--- config.mk ---
export PLATFORM = ihp-sg13g2
export DESIGN_NAME = fetch_unit_flat
export DESIGN_NICKNAME = d
export VERILOG_FILES = /design/src/rtl/fetch_unit_pkg.sv /design/src/rtl/fetch_unit_if.sv /design/src/rtl/fetch_unit_word_fifo.sv /design/src/rtl/fetch_unit.sv /design/src/flat_wrapper.sv
export SDC_FILE = /design/constraint.sdc
export NUM_CORES = 1
export LEC_CHECK = 0
export ABC_AREA = 1
export BUFFER_PORTS_ARGS = -buffer_cell sg13g2_buf_4
export CORE_MARGIN = 22
export CORE_UTILIZATION = 59
export DETAILED_ROUTE_END_ITERATION = 10
export HOLD_SLACK_MARGIN = 0.15
export PLACE_DENSITY_LB_ADDON = 0.15
export SLEW_MARGIN = 20
export SYNTH_ARGS = -nofsm -noshare
export SYNTH_HDL_FRONTEND = slang
export SYNTH_SLANG_ARGS = --single-unit
--- constraint.sdc ---
create_clock -name clk_i -period 3.9 [get_ports clk_i]
set_clock_uncertainty 0.1 [all_clocks]
set_input_delay 0.195 -clock clk_i [delete_from_list [all_inputs] [get_ports clk_i]]
set_output_delay 0.195 -clock clk_i [all_outputs]
set_load 0.1 [all_outputs]
--- src/rtl/fetch_unit_pkg.sv ---
// Shared constants and the redirect-cause type for the instruction fetch unit.
package fetch_pkg;

  localparam int unsigned DEFAULT_RESET_VEC  = 32;
  localparam int unsigned DEFAULT_INT_VEC    = 0;
  localparam logic [3:0]  DEFAULT_IMM_OPCODE = 4'd8;

  typedef enum logic [2:0] {
    NONE,
    EXC,
    INT,
    POP,
    JMP
  } redirect_e;

  // Fixed priority: exception, pending interrupt, return, jump.
  function automatic redirect_e selectRedirect(input logic exc, input logic intPend,
                                               input logic pop, input logic jmp);
    if (exc)     return EXC;
    if (intPend) return INT;
    if (pop)     return POP;
    if (jmp)     return JMP;
    return NONE;
  endfunction

endpackage

--- src/rtl/fetch_unit_if.sv ---
// Instruction-memory bus and decode handshake bundles used by the fetch unit.
interface fetch_imem_if #(
  parameter int ADDR_W  = 32,
  parameter int INSTR_W = 16
);
  logic               rd;
  logic [ADDR_W-1:0]  addr;
  logic [INSTR_W-1:0] data;

  modport master (output rd, output addr, input data);
  modport slave  (input rd, input addr, output data);
endinterface

interface fetch_dec_if #(
  parameter int ADDR_W  = 32,
  parameter int INSTR_W = 16
);
  logic               valid;
  logic               ready;
  logic [INSTR_W-1:0] instr;
  logic [INSTR_W-1:0] imm;
  logic               hasImm;
  logic [ADDR_W-1:0]  pc;
  logic               isInt;

  modport master (output valid, output instr, output imm, output hasImm,
                  output pc, output isInt, input ready);
  modport slave  (input valid, input instr, input imm, input hasImm,
                  input pc, input isInt, output ready);
endinterface

--- src/rtl/fetch_unit_word_fifo.sv ---
// Word queue with a two-entry read port so a two-word instruction pops in one cycle.
module fetch_word_fifo #(
  parameter int WIDTH = 48,
  parameter int DEPTH = 4
) (
  input  logic                         clk_i,
  input  logic                         reset_i,
  input  logic                         flush_i,
  input  logic                         push_i,
  input  logic [WIDTH-1:0]             pushData_i,
  input  logic                         pop_i,
  input  logic                         popTwo_i,
  output logic [WIDTH-1:0]             head0_o,
  output logic [WIDTH-1:0]             head1_o,
  output logic [$clog2(DEPTH+1)-1:0]   count_o
);

  localparam int PTR_W = $clog2(DEPTH);
  localparam int CNT_W = $clog2(DEPTH+1);

  logic [WIDTH-1:0] mem_q [DEPTH];
  logic [PTR_W-1:0] rdPtr_q, rdPtr_d, wrPtr_q, wrPtr_d;
  logic [CNT_W-1:0] count_q, count_d;
  logic [1:0]       popNum;
  logic             pushOk;

  // Pops beyond the stored words and pushes into a full queue are ignored.
  always_comb begin
    popNum = 2'd0;
    if (pop_i) popNum = popTwo_i ? 2'd2 : 2'd1;
    if (CNT_W'(popNum) > count_q) popNum = 2'd0;
    pushOk = push_i && !flush_i && ((count_q - CNT_W'(popNum)) < CNT_W'(DEPTH));
    if (flush_i) begin
      rdPtr_d = '0;
      wrPtr_d = '0;
      count_d = '0;
    end else begin
      rdPtr_d = rdPtr_q + PTR_W'(popNum);
      wrPtr_d = wrPtr_q + PTR_W'(pushOk);
      count_d = count_q + CNT_W'(pushOk) - CNT_W'(popNum);
    end
  end

  always_ff @(posedge clk_i) begin
    if (reset_i) begin
      rdPtr_q <= '0;
      wrPtr_q <= '0;
      count_q <= '0;
    end else begin
      rdPtr_q <= rdPtr_d;
      wrPtr_q <= wrPtr_d;
      count_q <= count_d;
    end
  end

  always_ff @(posedge clk_i) begin
    if (pushOk && !reset_i) mem_q[wrPtr_q] <= pushData_i;
  end

  assign head0_o = mem_q[rdPtr_q];
  assign head1_o = mem_q[rdPtr_q + PTR_W'(1)];
  assign count_o = count_q;

endmodule

--- src/rtl/fetch_unit.sv ---
// Instruction fetch unit: PC sequencing, redirects, word queue and one/two-word decode hand-off.
module fetch_unit
  import fetch_pkg::*;
#(
  parameter int          ADDR_W     = 32,
  parameter int          INSTR_W    = 16,
  parameter int          QDEPTH     = 4,
  parameter int unsigned RESET_VEC  = DEFAULT_RESET_VEC,
  parameter int unsigned INT_VEC    = DEFAULT_INT_VEC,
  parameter logic [3:0]  IMM_OPCODE = DEFAULT_IMM_OPCODE
) (
  input  logic                          clk_i,
  input  logic                          reset_i,
  fetch_imem_if.master                  imem,
  input  logic                          interrupt_i,
  input  logic                          exception_i,
  input  logic                          pop_pc_i,
  input  logic [ADDR_W-1:0]             pc_pop_value_i,
  input  logic                          jmp_sgn_i,
  input  logic [ADDR_W-1:0]             pc_jmp_value_i,
  fetch_dec_if.master                   dec,
  output logic [$clog2(QDEPTH+1)-1:0]   q_count_o
);

  localparam int CNT_W   = $clog2(QDEPTH+1);
  localparam int ENTRY_W = ADDR_W + INSTR_W;

  logic [ADDR_W-1:0]  pc_q, pc_d, inflightAddr_q, redirectTarget;
  logic               inflight_q, intPrev_q, intPending_q, intPending_d, intFlag_q, intFlag_d;
  logic [INSTR_W-1:0] heldInstr_q, heldImm_q;
  logic [ADDR_W-1:0]  heldPc_q;
  logic               heldHasImm_q, heldInt_q;
  redirect_e          cause;
  logic               redirect, fetchOk, decValid, fire, headIsImm, haveWords;
  logic [ENTRY_W-1:0] head0, head1;
  logic [CNT_W-1:0]   count;
  logic [CNT_W:0]     occupancy;
  logic [INSTR_W-1:0] curImm;
  logic [ADDR_W-1:0]  curPc;

  assign cause    = selectRedirect(exception_i, intPending_q, pop_pc_i, jmp_sgn_i);
  assign redirect = (cause != NONE);

  always_comb begin
    case (cause)
      EXC:     redirectTarget = ADDR_W'(RESET_VEC);
      INT:     redirectTarget = ADDR_W'(INT_VEC);
      POP:     redirectTarget = pc_pop_value_i;
      JMP:     redirectTarget = pc_jmp_value_i;
      default: redirectTarget = pc_q;
    endcase
  end

  // A request is only issued when its response is guaranteed a queue slot.
  assign occupancy = {1'b0, count} + (CNT_W+1)'(inflight_q);
  assign fetchOk   = !reset_i && !redirect && (occupancy < (CNT_W+1)'(QDEPTH));

  assign headIsImm = (head0[INSTR_W-1 -: 4] == IMM_OPCODE);
  assign haveWords = headIsImm ? (count >= CNT_W'(2)) : (count >= CNT_W'(1));
  assign decValid  = !reset_i && !redirect && haveWords;
  assign fire      = decValid && dec.ready;

  assign curImm = headIsImm ? head1[INSTR_W-1:0] : '0;
  assign curPc  = headIsImm ? head1[ENTRY_W-1:INSTR_W] + ADDR_W'(1)
                            : head0[ENTRY_W-1:INSTR_W] + ADDR_W'(1);

  fetch_word_fifo #(.WIDTH(ENTRY_W), .DEPTH(QDEPTH)) u_fifo (
    .clk_i      (clk_i),
    .reset_i    (reset_i),
    .flush_i    (redirect),
    .push_i     (inflight_q),
    .pushData_i ({inflightAddr_q, imem.data}),
    .pop_i      (fire),
    .popTwo_i   (headIsImm),
    .head0_o    (head0),
    .head1_o    (head1),
    .count_o    (count)
  );

  // A second edge while one is still pending merges into it.
  always_comb begin
    pc_d         = redirect ? redirectTarget : (fetchOk ? pc_q + ADDR_W'(1) : pc_q);
    intPending_d = (intPending_q && (cause != INT)) || (interrupt_i && !intPrev_q && !intPending_q);
    intFlag_d    = intFlag_q;
    if (cause == INT)          intFlag_d = 1'b1;
    else if (redirect || fire) intFlag_d = 1'b0;
  end

  always_ff @(posedge clk_i) begin
    intPrev_q <= interrupt_i;
    if (reset_i) begin
      pc_q           <= ADDR_W'(RESET_VEC);
      inflight_q     <= 1'b0;
      inflightAddr_q <= '0;
      intPending_q   <= 1'b0;
      intFlag_q      <= 1'b0;
      heldInstr_q    <= '0;
      heldImm_q      <= '0;
      heldPc_q       <= '0;
      heldHasImm_q   <= 1'b0;
      heldInt_q      <= 1'b0;
    end else begin
      pc_q           <= pc_d;
      inflight_q     <= fetchOk;
      inflightAddr_q <= pc_q;
      intPending_q   <= intPending_d;
      intFlag_q      <= intFlag_d;
      if (decValid) begin
        heldInstr_q  <= head0[INSTR_W-1:0];
        heldImm_q    <= curImm;
        heldPc_q     <= curPc;
        heldHasImm_q <= headIsImm;
        heldInt_q    <= intFlag_q;
      end
    end
  end

  // Outside a valid cycle the decode fields keep showing the last presented instruction.
  assign dec.valid  = decValid;
  assign dec.instr  = decValid ? head0[INSTR_W-1:0] : heldInstr_q;
  assign dec.imm    = decValid ? curImm             : heldImm_q;
  assign dec.hasImm = decValid ? headIsImm          : heldHasImm_q;
  assign dec.pc     = decValid ? curPc              : heldPc_q;
  assign dec.isInt  = decValid ? intFlag_q          : heldInt_q;

  assign imem.rd    = fetchOk;
  assign imem.addr  = pc_q;
  assign q_count_o  = count;

endmodule

--- src/flat_wrapper.sv ---
// flat-port wrapper written by rule: the top's interface ports become plain ports
module fetch_unit_flat import fetch_pkg::*;
#(
  parameter int          ADDR_W     = 32,
  parameter int          INSTR_W    = 16,
  parameter int          QDEPTH     = 4,
  parameter int unsigned RESET_VEC  = DEFAULT_RESET_VEC,
  parameter int unsigned INT_VEC    = DEFAULT_INT_VEC,
  parameter logic [3:0]  IMM_OPCODE = DEFAULT_IMM_OPCODE
)
  (clk_i, reset_i, interrupt_i, exception_i, pop_pc_i, pc_pop_value_i, jmp_sgn_i, pc_jmp_value_i, q_count_o, imem_rd, imem_addr, imem_data, dec_valid, dec_instr, dec_imm, dec_hasImm, dec_pc, dec_isInt, dec_ready);
  fetch_imem_if #(.ADDR_W(ADDR_W), .INSTR_W(INSTR_W)) imem_i ();
  fetch_dec_if #(.ADDR_W(ADDR_W), .INSTR_W(INSTR_W)) dec_i ();
  input  logic clk_i;
  input  logic reset_i;
  input  logic interrupt_i;
  input  logic exception_i;
  input  logic pop_pc_i;
  input  logic [ADDR_W-1:0] pc_pop_value_i;
  input  logic jmp_sgn_i;
  input  logic [ADDR_W-1:0] pc_jmp_value_i;
  output logic [$clog2(QDEPTH+1)-1:0] q_count_o;
  output wire logic [$bits(imem_i.rd)-1:0] imem_rd;
  output wire logic [$bits(imem_i.addr)-1:0] imem_addr;
  input wire logic [$bits(imem_i.data)-1:0] imem_data;
  output wire logic [$bits(dec_i.valid)-1:0] dec_valid;
  output wire logic [$bits(dec_i.instr)-1:0] dec_instr;
  output wire logic [$bits(dec_i.imm)-1:0] dec_imm;
  output wire logic [$bits(dec_i.hasImm)-1:0] dec_hasImm;
  output wire logic [$bits(dec_i.pc)-1:0] dec_pc;
  output wire logic [$bits(dec_i.isInt)-1:0] dec_isInt;
  input wire logic [$bits(dec_i.ready)-1:0] dec_ready;
  assign imem_rd = imem_i.rd;
  assign imem_addr = imem_i.addr;
  assign imem_i.data = imem_data;
  assign dec_valid = dec_i.valid;
  assign dec_instr = dec_i.instr;
  assign dec_imm = dec_i.imm;
  assign dec_hasImm = dec_i.hasImm;
  assign dec_pc = dec_i.pc;
  assign dec_isInt = dec_i.isInt;
  assign dec_i.ready = dec_ready;
  fetch_unit #(.ADDR_W(ADDR_W), .INSTR_W(INSTR_W), .QDEPTH(QDEPTH), .RESET_VEC(RESET_VEC), .INT_VEC(INT_VEC), .IMM_OPCODE(IMM_OPCODE)) u_core (.clk_i(clk_i), .reset_i(reset_i), .imem(imem_i), .interrupt_i(interrupt_i), .exception_i(exception_i), .pop_pc_i(pop_pc_i), .pc_pop_value_i(pc_pop_value_i), .jmp_sgn_i(jmp_sgn_i), .pc_jmp_value_i(pc_jmp_value_i), .dec(dec_i), .q_count_o(q_count_o));
endmodule
======== Word level (Yosys, flattened, before mapping) ========
Memories as Yosys holds them, arrays and structs flattened. A register that Yosys moved wholly into a read port is not among the register bits.
Cells that the tools add are included.
storage, ports and cells
  flip-flop bits (word level) ............. 141
  bits in writable memories ............... 192
  input bits .............................. 87
  output and inout bits ................... 103
  logic and storage cells ................. 95
  memories kept ........................... 1
cells by class
  add/subtract/negate cells ............... 10
  magnitude comparators ................... 5
  equality and inequality tests ........... 7
  mux-type cells .......................... 37
  reductions and logical operators ........ 21
memories
  name                 depth  width  rd ports  clocked after Yosys merged registers in  write ports  line                        RTL
  u_core.u_fifo.mem_q  4      48     2         1                                        1            fetch_unit_word_fifo.sv:21  logic [WIDTH-1:0] mem_q [DEPTH];
operator list
  kind                     number
  $mux W32                 4
  $pmux W32 S4             1
  $add A32 B1 Y32 const B  3
  $mux W16                 3
  $mux W3                  8
  $mux W1                  17
  $logic_and A1 B1 Y1      10
  $mux W2                  4
  $eq A3 B2 Y1 const B     2
  $sub A3 B2 Y3            2
  $ne A5 B5 Y1 const B     1
  $add A3 B1 Y4            1
  $eq A4 B4 Y1 const B     1
  $logic_not A1 Y1         4
  $lt A4 B3 Y1 const B     1
  $reduce_bool A2 Y1       2
  $add A3 B1 Y3            1
  $eq A3 B1 Y1 const B     1
  $eq A3 B3 Y1 const B     1
  $ge A3 B1 Y1 const B     1
  $ge A3 B2 Y1 const B     1
  $gt A2 B3 Y1             1
  $lt A3 B3 Y1 const B     1
  $ne A3 B2 Y1 const B     1
  7 further kinds          8

======== Logic depth before layout (Yosys ltp) ========
Gate-level depths: netlist (run 1).
  depth after elaboration ................. 25
  depth in mapped cells ................... 33
  gate-level depth less buffers ........... 26

======== Modules after synthesis ========
Synthesis (run 1) repeated with hierarchy kept, for this count alone.
second synthesis, totals
  cell total of the unflattened synthesis .. 2114
  area, all modules ....................... 31891.4 um2
modules (own cells, without submodules)
  module           instances  cells each  area an instance (um2)
  fetch_word_fifo  1          1274        19009.5
  fetch_unit       1          840         12882.0

======== Worst setup path after synthesis (run 1) ========
OpenSTA, ideal clock, no wires.
  path type ............................... reg2out
  start ................................... register u_core.u_fifo.rdPtr_q[0]
  end ..................................... output dec_pc[29]
  arrival ................................. 3.098 ns
  required time ........................... 3.605 ns
  slack ................................... 0.507 ns
  stages on the path, launching flop included .. 29
  path buffers ............................ 7
  path through ............................ dfrbpq_1 buf_4 inv_4 nor2_2 buf_8 nand2b_1 nand2_1 nor2_1 nor2_1 nand2_1 buf_8 nand2b_1 o21ai_1 nor3_2 nand4_1 buf_2 nor3_2 nand4_1 buf_2 nor3_2 nand4_1 buf_1 nor3_2 nand4_1 buf_4 nor3_2 a21oi_1 o21ai_1 nand2_1
on the way
  longest elaborated chain between the ends .. 5
ends and longest elaborated chain
  item                    line                        RTL
  start, declared         fetch_unit_word_fifo.sv:22  logic [PTR_W-1:0] rdPtr_q, rdPtr_d, wrPtr_q, wrPtr_d;
  start signal, assigned  fetch_unit_word_fifo.sv:50  rdPtr_q <= rdPtr_d;
  $add A2 B1 Y2           fetch_unit_word_fifo.sv:61  assign head1_o = mem_q[rdPtr_q + PTR_W'(1)];
  $mem_v2 Z4 W48          -
  $add A32 B1 Y32         fetch_unit.sv:64            assign curPc = headIsImm ? head1[ENTRY_W-1:INSTR_W] + ADDR_W'(1)
  $mux W32                fetch_unit.sv:64
  $mux W32                fetch_unit.sv:123           assign dec.pc = decValid ? curPc : heldPc_q;
  end, declared           flat_wrapper.sv:30          output wire logic [$bits(dec_i.pc)-1:0] dec_pc;
No other way between the ends.

======== Worst setup path in the final report (run 1) ========
  start ................................... register u_core.u_fifo.rdPtr_q[0]
  end ..................................... output dec_pc[31]
Same word-level chain as after synthesis.

==> metrics.md, run 1 <==
| Metric | Value |
|---|---|
| Outcome | `completed` |
| Fillcell total | `2,051` |
| Max cap viols | `0` |
| Hold Path Depth | `2` |
| Bufs and invs on worst path | `6` |
| Final Util | `0.7788` |
| Max-slew violation count | `0` |
| Final setup violating endpoints | `0` |
| R2R cell count | `26` |
| Cell mode on critical path | `nor3_2` |
| Die height | `about 270 um` |
| Initial DRT Pass Iterations | `5` |
| Die Width | `approximately 270 um` |
| Power Dens Cells | `200.9 mW/mm^2` |
| Final Hold Fails | `0` |
| Crit-path max FO | `7` |
| Pleak | `1019 nW` |
| Post-route cell area | `between 0.04 and 0.05 mm^2` |
| VDD IR max | `3.871 mV` |
| Max Clk Rate | `265.5 MHz` |
| Worst setup EP type | `primary output` |
| # Taps | `0` |
| CP Data Required Time | `3.61 ns` |
| Antenna violations before repair | `0` |
| Vias in the first global route | `16,270` |
| # rows | `60` |
| Pins over their fanout limit | `0` |
| Largest net degree at the start of global routing | `9` |
| Hold_sp | `u_core.u_fifo.mem_q[2][8]` |
| Clk Latency, worst-skew pair | `roughly 0.33 ns` |
| Place WS | `-0.1057 ns` |
| Crit path max-delay family | `simple AND/OR/NAND/NOR gates` |
| CP max stage delay | `roughly 0.24 ns` |
| Maximum buffer depth of the clock tree | `3` |
| First-pass GRT wire length | `around 110 mm` |
| Area post-placement | `around 0.036 mm^2` |
| DR iter-0 viols | `~1,100` |
| Root Buffer | `buf_8` |
| Sequential share of the synthesized area | `0.5311` |
| Initial core utilization | `0.5941` |
| Area grow syn2layout | `31.08%` |
| Hpwl dp | `~53 mm` |
| IO buf count | `189` |
| Slew HR | `0.7729` |
| Vias | `approximately 16,000` |
| CTS tree | `done` |
| Reg-to-Reg Start | `u_core.imem.addr[0]` |
| Worst hold-check path type | `flop to flop` |
| Hold Path End | `u_core.u_fifo.mem_q[2][8]` |
| CP arrival | `3.47 ns` |
| PnR worst setup slack | `around 0.13 ns` |
| Die Area | `0.07409 mm^2` |
| Worst-path clk slew | `0.03 ns` |
| Gate Count Post-Synth | `a little under 2,000` |
| Tightest Pin Transition | `0.5694 ns` |
| CP max stage cell | `dfrbpq_2` |
| Layout cell share with drive strength beyond 1 | `0.1206` |
| Core area | `0.05171 mm^2` |
| Inserted Diodes | `0` |
| Period minus WS final | `around 3.8 ns` |
| Crit share post-route | `0.9658` |
| TritonCTS buffer count | `51` |
| Synth warn | `1` |
| Post-Syn Area | `0.03072 mm^2` |
| Htree depth | `3` |
| CP Launch Type | `flop` |
| Drt total wl | `71.22 mm` |
| WL/cell | `~26 um` |
| DRC viols | `0` |
| RR Endpoint | `u_core.imem.addr[30]` |
| Antenna viol nets, final | `0` |
| Total clock sinks | `333` |
| Io pins | `190` |
| Count of different cell masters after synthesis | `34` |
| RSZ-0062 raised after global routing | `true` |
| DR vias/cell | `approximately 6` |
| #FFs+latches synth | `333` |
| Total gr overflow | `0` |
| WS Path Type | `flop to primary output` |
| Post-Syn Area per Cell | `15.56 um^2` |
| Final Net Count | `2,811` |
| GPL Wtd Cong | `0.5818` |
| Worst reg2reg setup slack | `0.39 ns` |
| Total track usage | `0.1244` |
==> tightest hold or removal path: cells and delay by family (launching register included) <==
kind | cells | cell delay (ns)
flip-flops | 1 | 0.19
AND/OR/NAND/NOR | 1 | 0.05
AO/OA/AOI/OAI | 1 | 0.04
==> registers in the layout, summed over array words and instances, names as in the netlist <==
register               cells
u_core.u_fifo.mem_q      192
u_core.heldPc_q           32
u_core.imem.addr          32
u_core.inflightAddr_q     32
u_core.heldImm_q          16
u_core.heldInstr_q        16
u_core.u_fifo.count_o      3
u_core.u_fifo.rdPtr_q      2
u_core.u_fifo.wrPtr_q      2
u_core.heldHasImm_q        1
u_core.heldInt_q           1
u_core.inflight_q          1
u_core.intFlag_q           1
u_core.intPending_q        1
u_core.intPrev_q           1
==> per-stage QoR <==
step	TNS [ns]	std cells	hold WS, ns	power, mW
2_1_floorplan	0	2307	0.1272	4.942
3_3_place_gp	0	2559	0.1820	5.052
3_5_place_dp	-0.1399	2559	0.1927	5.058
4_1_cts	0	2709	0.2048	8.075
5_1_grt	-0.2397	2729	0.2186	8.231
6_report	0	2729	0.2049	8.091
==> per-layer routing <==
layer   wire length, um  GRT usage  up-vias
Metal2            35020     0.2969     7310
Metal3            33170     0.2080      602
Metal4             2943   0.002067       15
Metal1                -          -     8084
Metal5               94          0        -
==> kinds of logic after synthesis <==
family	Yosys count	synth area share
simple gates	783	0.2047
compound gates	497	0.1677
flops	333	0.5311
buf+inv	320	0.07478
xor+xnor	23	0.01087
mux	18	0.01063
other cells	1	0.0002363
==> worst max-delay path by stage <==
stage | to | depth (start not counted) | start | slack, ns
after floorplan | dec_pc[29] | 28 | u_core.u_fifo.rdPtr_q[0] | 0.51
after global placement | dec_pc[30] | 24 | u_core.u_fifo.rdPtr_q[1] | 0.16
after detailed placement | dec_pc[30] | 24 | u_core.u_fifo.rdPtr_q[1] | -0.11
after CTS | dec_pc[30] | 28 | u_core.u_fifo.rdPtr_q[1] | 0.04
after global routing | dec_pc[31] | 27 | u_core.u_fifo.rdPtr_q[0] | -0.08
final | dec_pc[31] | 27 | u_core.u_fifo.rdPtr_q[0] | 0.13
==> cell type report <==
cell class	count	area, um^2	area share
clock buffer	58	2413	0.05992
timing repair buffer	509	5962	0.1481
inverter	175	976.1	0.02424
multi-input combinational	1321	12190	0.3026
tie	333	2417	0.06001
sequential	333	16320	0.4052
==> layout by cell type (no fill, tap or decap), types with 4 or more instances in the layout <==
| master | synthesis | final |
|---|---|---|
| xnor2_1 | 13 | 13 |
| xor2_1 | 10 | 10 |
| buf_4 | 7 | 188 |
| inv_2 | 3 | 7 |
| buf_2 | 7 | 24 |
| a21o_1 | 39 | 39 |
| buf_8 | 13 | 16 |
| dfrbpq_1 | 333 | 331 |
| nand2_1 | 349 | 339 |
| nand2b_1 | 24 | 24 |
| nor3_2 | 5 | 5 |
| nor4_1 | 26 | 24 |
| a21oi_1 | 64 | 63 |
| a221oi_1 | 55 | 55 |
| mux2_1 | 18 | 18 |
| buf_1 | 118 | 207 |
| and2_1 | 26 | 26 |
| dlygate4sd3_1 | 0 | 84 |
| and3_1 | 14 | 14 |
| nor2_1 | 227 | 222 |
| nor2b_1 | 12 | 12 |
| inv_1 | 170 | 166 |
| tiehi | 1 | 333 |
| nand4_1 | 14 | 14 |
| nand2_2 | 5 | 15 |
| or4_1 | 4 | 4 |
| a22oi_1 | 111 | 111 |
| o21ai_1 | 227 | 227 |
| nand3_1 | 58 | 58 |
| nor3_1 | 4 | 4 |
| nor2_2 | 11 | 16 |
| buf_16 | 0 | 48 |
==> timing repair <==
action | CTS | global route
hold endpoints to repair | 109 | 0
pin swaps | 7 | 19
hold buffers | 84 | 0
cloned | 0 | 0
gates resized for setup | 7 | 43
setup buffers | 8 | 20
endpoints found under the setup margin | 8 | 12
==> synthesized netlist by cell type (all sizes together) <==
| library cell | number | area, um^2 |
|---|---|---|
| and2 | 26 | 235.9 |
| nand3b | 2 | 25.40 |
| tiehi | 1 | 7.258 |
| nor3 | 9 | 117.9 |
| nor4 | 26 | 283.0 |
| xnor2 | 13 | 188.7 |
| nand2 | 354 | 2587 |
| a21o | 39 | 495.3 |
| nand2b | 26 | 246.8 |
| inv | 175 | 968.9 |
| a221oi | 55 | 798.3 |
| a21oi | 65 | 595.1 |
| buf | 145 | 1328 |
| o21ai | 227 | 2059 |
| nor2 | 238 | 1767 |
| and3 | 14 | 177.8 |
| xor2 | 10 | 145.2 |
| nand4 | 14 | 152.4 |
| a22oi | 111 | 1204 |
| nor2b | 12 | 108.9 |
| dfrbpq | 333 | 16310 |
| or4 | 4 | 58.06 |
| nand3 | 58 | 526.2 |
| mux2 | 18 | 326.6 |
==> report_power, final <==
part | internal, mW | switching (mW)
clock | 1.97 | 1.02
sequential | 4.68 | 0.0234
combinational | 0.162 | 0.237
total | 6.81 | 1.28
Note: power is estimated with default switching activity, not from simulation.
==> run 2: changes to the inputs <==
--- a/config.mk
+++ b/config.mk
@@ -12,6 +12,7 @@
 export DETAILED_ROUTE_END_ITERATION = 10
 export HOLD_SLACK_MARGIN = 0.15
 export PLACE_DENSITY_LB_ADDON = 0.15
+export SETUP_SLACK_MARGIN = 0.5
 export SLEW_MARGIN = 20
 export SYNTH_ARGS = -nofsm -noshare
 export SYNTH_HDL_FRONTEND = slang
==> metrics.md, run 2 (same netlist as run 1, synthesis figures left out) <==
| Metric | Value |
|---|---|
| RR Endpoint | `u_core.heldPc_q[31]` |
| Failing checks | `setup timing` |
| TNS Setup | `-0.04074 ns` |
| # Taps | `0` |
| Htree depth | `3` |
| DRC viols | `0` |
| Worst-path clk slew | `0.03 ns` |
| Root Buffer | `buf_8` |
| Max-slew violation count | `0` |
| Slew HR | `0.8039` |
| Worst reg2reg setup slack | `-0.04 ns` |
| Worst hold-check path type | `flop to flop` |
| VDD IR max | `3.899 mV` |
| Outcome | `finished with violations` |
| CP Launch Type | `flop` |
| Initial core utilization | `0.5941` |
| Final setup violating endpoints | `1` |
| CP Data Required Time | `4.00 ns` |
| Drt total wl | `80.62 mm` |
| Maximum buffer depth of the clock tree | `3` |
| Placed Cells | `2,559` |
| Vias | `17,480` |
| Antenna viol nets, final | `0` |
| Crit-path max FO | `6` |
| Pleak | `952.7 nW` |
| Core area | `0.05171 mm^2` |
| CP arrival | `4.04 ns` |
| Pins over their fanout limit | `0` |
| CP max stage cell | `dfrbpq_2` |
| Worst setup EP type | `flop` |
| Max FFs per register | `roughly 190` |
| Total track usage | `0.1289` |
| Clk Latency, worst-skew pair | `0.33 ns` |
| Tightest Pin Transition | `slightly below 0.5 ns` |
| Initial DRT Pass Iterations | `4` |
| Commonest non-fill, non-tap cell in the layout | `buf_1` |
| GPL Wtd Cong | `0.5818` |
| Power Dens Cells | `192.9 mW/mm^2` |
| DR iter-0 viols | `approximately 1,300` |
| Die Width | `272.2 um` |
| Die height | `~270 um` |
| CP max stage delay | `0.25 ns` |
| Period minus WS final | `3.941 ns` |
| Internal | `6.817 mW` |
| Die Area | `0.07409 mm^2` |
| First-pass GRT wire length | `113.5 mm` |
| DR vias/cell | `~6` |
| Hold Path End | `u_core.u_fifo.mem_q[3][10]` |
| Total gr overflow | `0` |
| TritonCTS buffer count | `51` |
| R2R cell count | `37` |
| Max Clk Rate | `about 250 MHz` |
| Sw power | `1.320 mW` |
| Commonest non-fill, non-tap cells in the layout | `buf_1, tiehi, dfrbpq_1, nand2_1, o21ai_1` |
| Switching Share | `0.1622` |
| # rows | `60` |
| Antenna violations before repair | `0` |
| Pwr Total | `8.137 mW` |
| PnR worst setup slack | `-0.04074 ns` |
| Layout cell share with drive strength beyond 1 | `0.1383` |
| Vias in the first global route | `16,650` |
| Max cap viols | `0` |
| IO buf count | `between 150 and 200` |
| Largest net degree at the start of global routing | `9` |
| Reg-to-Reg Start | `u_core.u_fifo.rdPtr_q[0]` |
| WL/cell | `27.93 um` |
| CTS tree | `done` |
| Final Hold Fails | `0` |
| Part of the power in the clock network | `0.370` |
| Inserted Diodes | `0` |
| Crit share post-route | `1.010` |
| RSZ-0062 raised after global routing | `true` |
| Biggest register | `u_core.u_fifo.mem_q` |
| Combinational power share | `0.051` |
| Io pins | `190` |
| Area grow syn2layout | `37.32%` |
| Hold Path Depth | `2` |
| Total clock sinks | `around 330` |
| Flop pwr share | `0.579` |
| Post-Layout Cell Count | `slightly below 3,000` |
| WS Path Type | `flop to flop` |
| Hold_sp | `u_core.u_fifo.mem_q[3][10]` |
| Final Net Count | `2,968` |
| Cell mode on critical path | `buf_1` |
| Hpwl dp | `52.98 mm` |
-- run 2: repair_timing --
item	4_1_cts	5_1_grt
hold buffers	84	0
hold endpoints to repair	109	0
setup endpoints to repair	25	84
gates resized for setup	67	99
cloned	0	0
setup buffers	87	98
pin swaps	19	44
-- run 2: worst max path at each step --
stage / to / cells after the start / from
2_1_floorplan: dec_pc[29] / 28 / u_core.u_fifo.rdPtr_q[0]
4_1_cts: dec_pc[31] / 28 / u_core.u_fifo.rdPtr_q[0]
3_5_place_dp: dec_pc[30] / 24 / u_core.u_fifo.rdPtr_q[1]
5_1_grt: u_core.heldPc_q[31] / 37 / u_core.u_fifo.rdPtr_q[0]
3_3_place_gp: dec_pc[30] / 24 / u_core.u_fifo.rdPtr_q[1]
6_report: u_core.heldPc_q[31] / 37 / u_core.u_fifo.rdPtr_q[0]
-- run 2: metal layers --
layer	global-route usage	routed length, um
Metal2	0.3120	39430
Metal3	0.2102	35100
Metal4	0.004429	6062
Metal5	0	32
-- run 2: area by class of cell --
| type | instances | area, um^2 |
|---|---|---|
| inverters | 175 | 1005 |
| repair buffers | 666 | 7733 |
| fillers | 1851 | 9524 |
| clock buffers | 58 | 2413 |
| multi-input cells | 1321 | 12300 |
| tie cells | 333 | 2417 |
| flip-flops and latches | 333 | 16320 |
-- run 2: through the flow --
stage          hold WS [ns]  cell area (um^2)  setup WS (ns)  utilization
6_report             0.2059             42190       -0.04074       0.8158
3_3_place_gp         0.1820             36070         0.1623       0.6976
3_5_place_dp         0.1927             36070        -0.1057       0.6976
5_1_grt              0.2186             42190        -0.3108       0.8158
2_1_floorplan        0.1272             33130         0.5071            -
4_1_cts              0.2048             40850         0.2584       0.7899
-- run 2: worst max-delay path, delay by kind of cell, from the launching register on --
| family | cells | cell delay [ns] |
|---|---|---|
| and+or+nand+nor | 18 | 1.72 |
| buffers and inverters | 18 | 1.57 |
| DFF | 1 | 0.25 |
| AOI/OAI and AO/OA | 1 | 0.17 |
-- run 2: power groups by stage --
stage / Sequential, mW / Combinational (mW) / Clock [mW]
3_5_place_dp: 4.74 / 0.313 / 0
4_1_cts: 4.71 / 0.384 / 2.99
5_1_grt: 4.71 / 0.447 / 3.11
6_report: 4.71 / 0.419 / 3.01
2_1_floorplan: 4.80 / 0.143 / 0
3_3_place_gp: 4.74 / 0.309 / 0
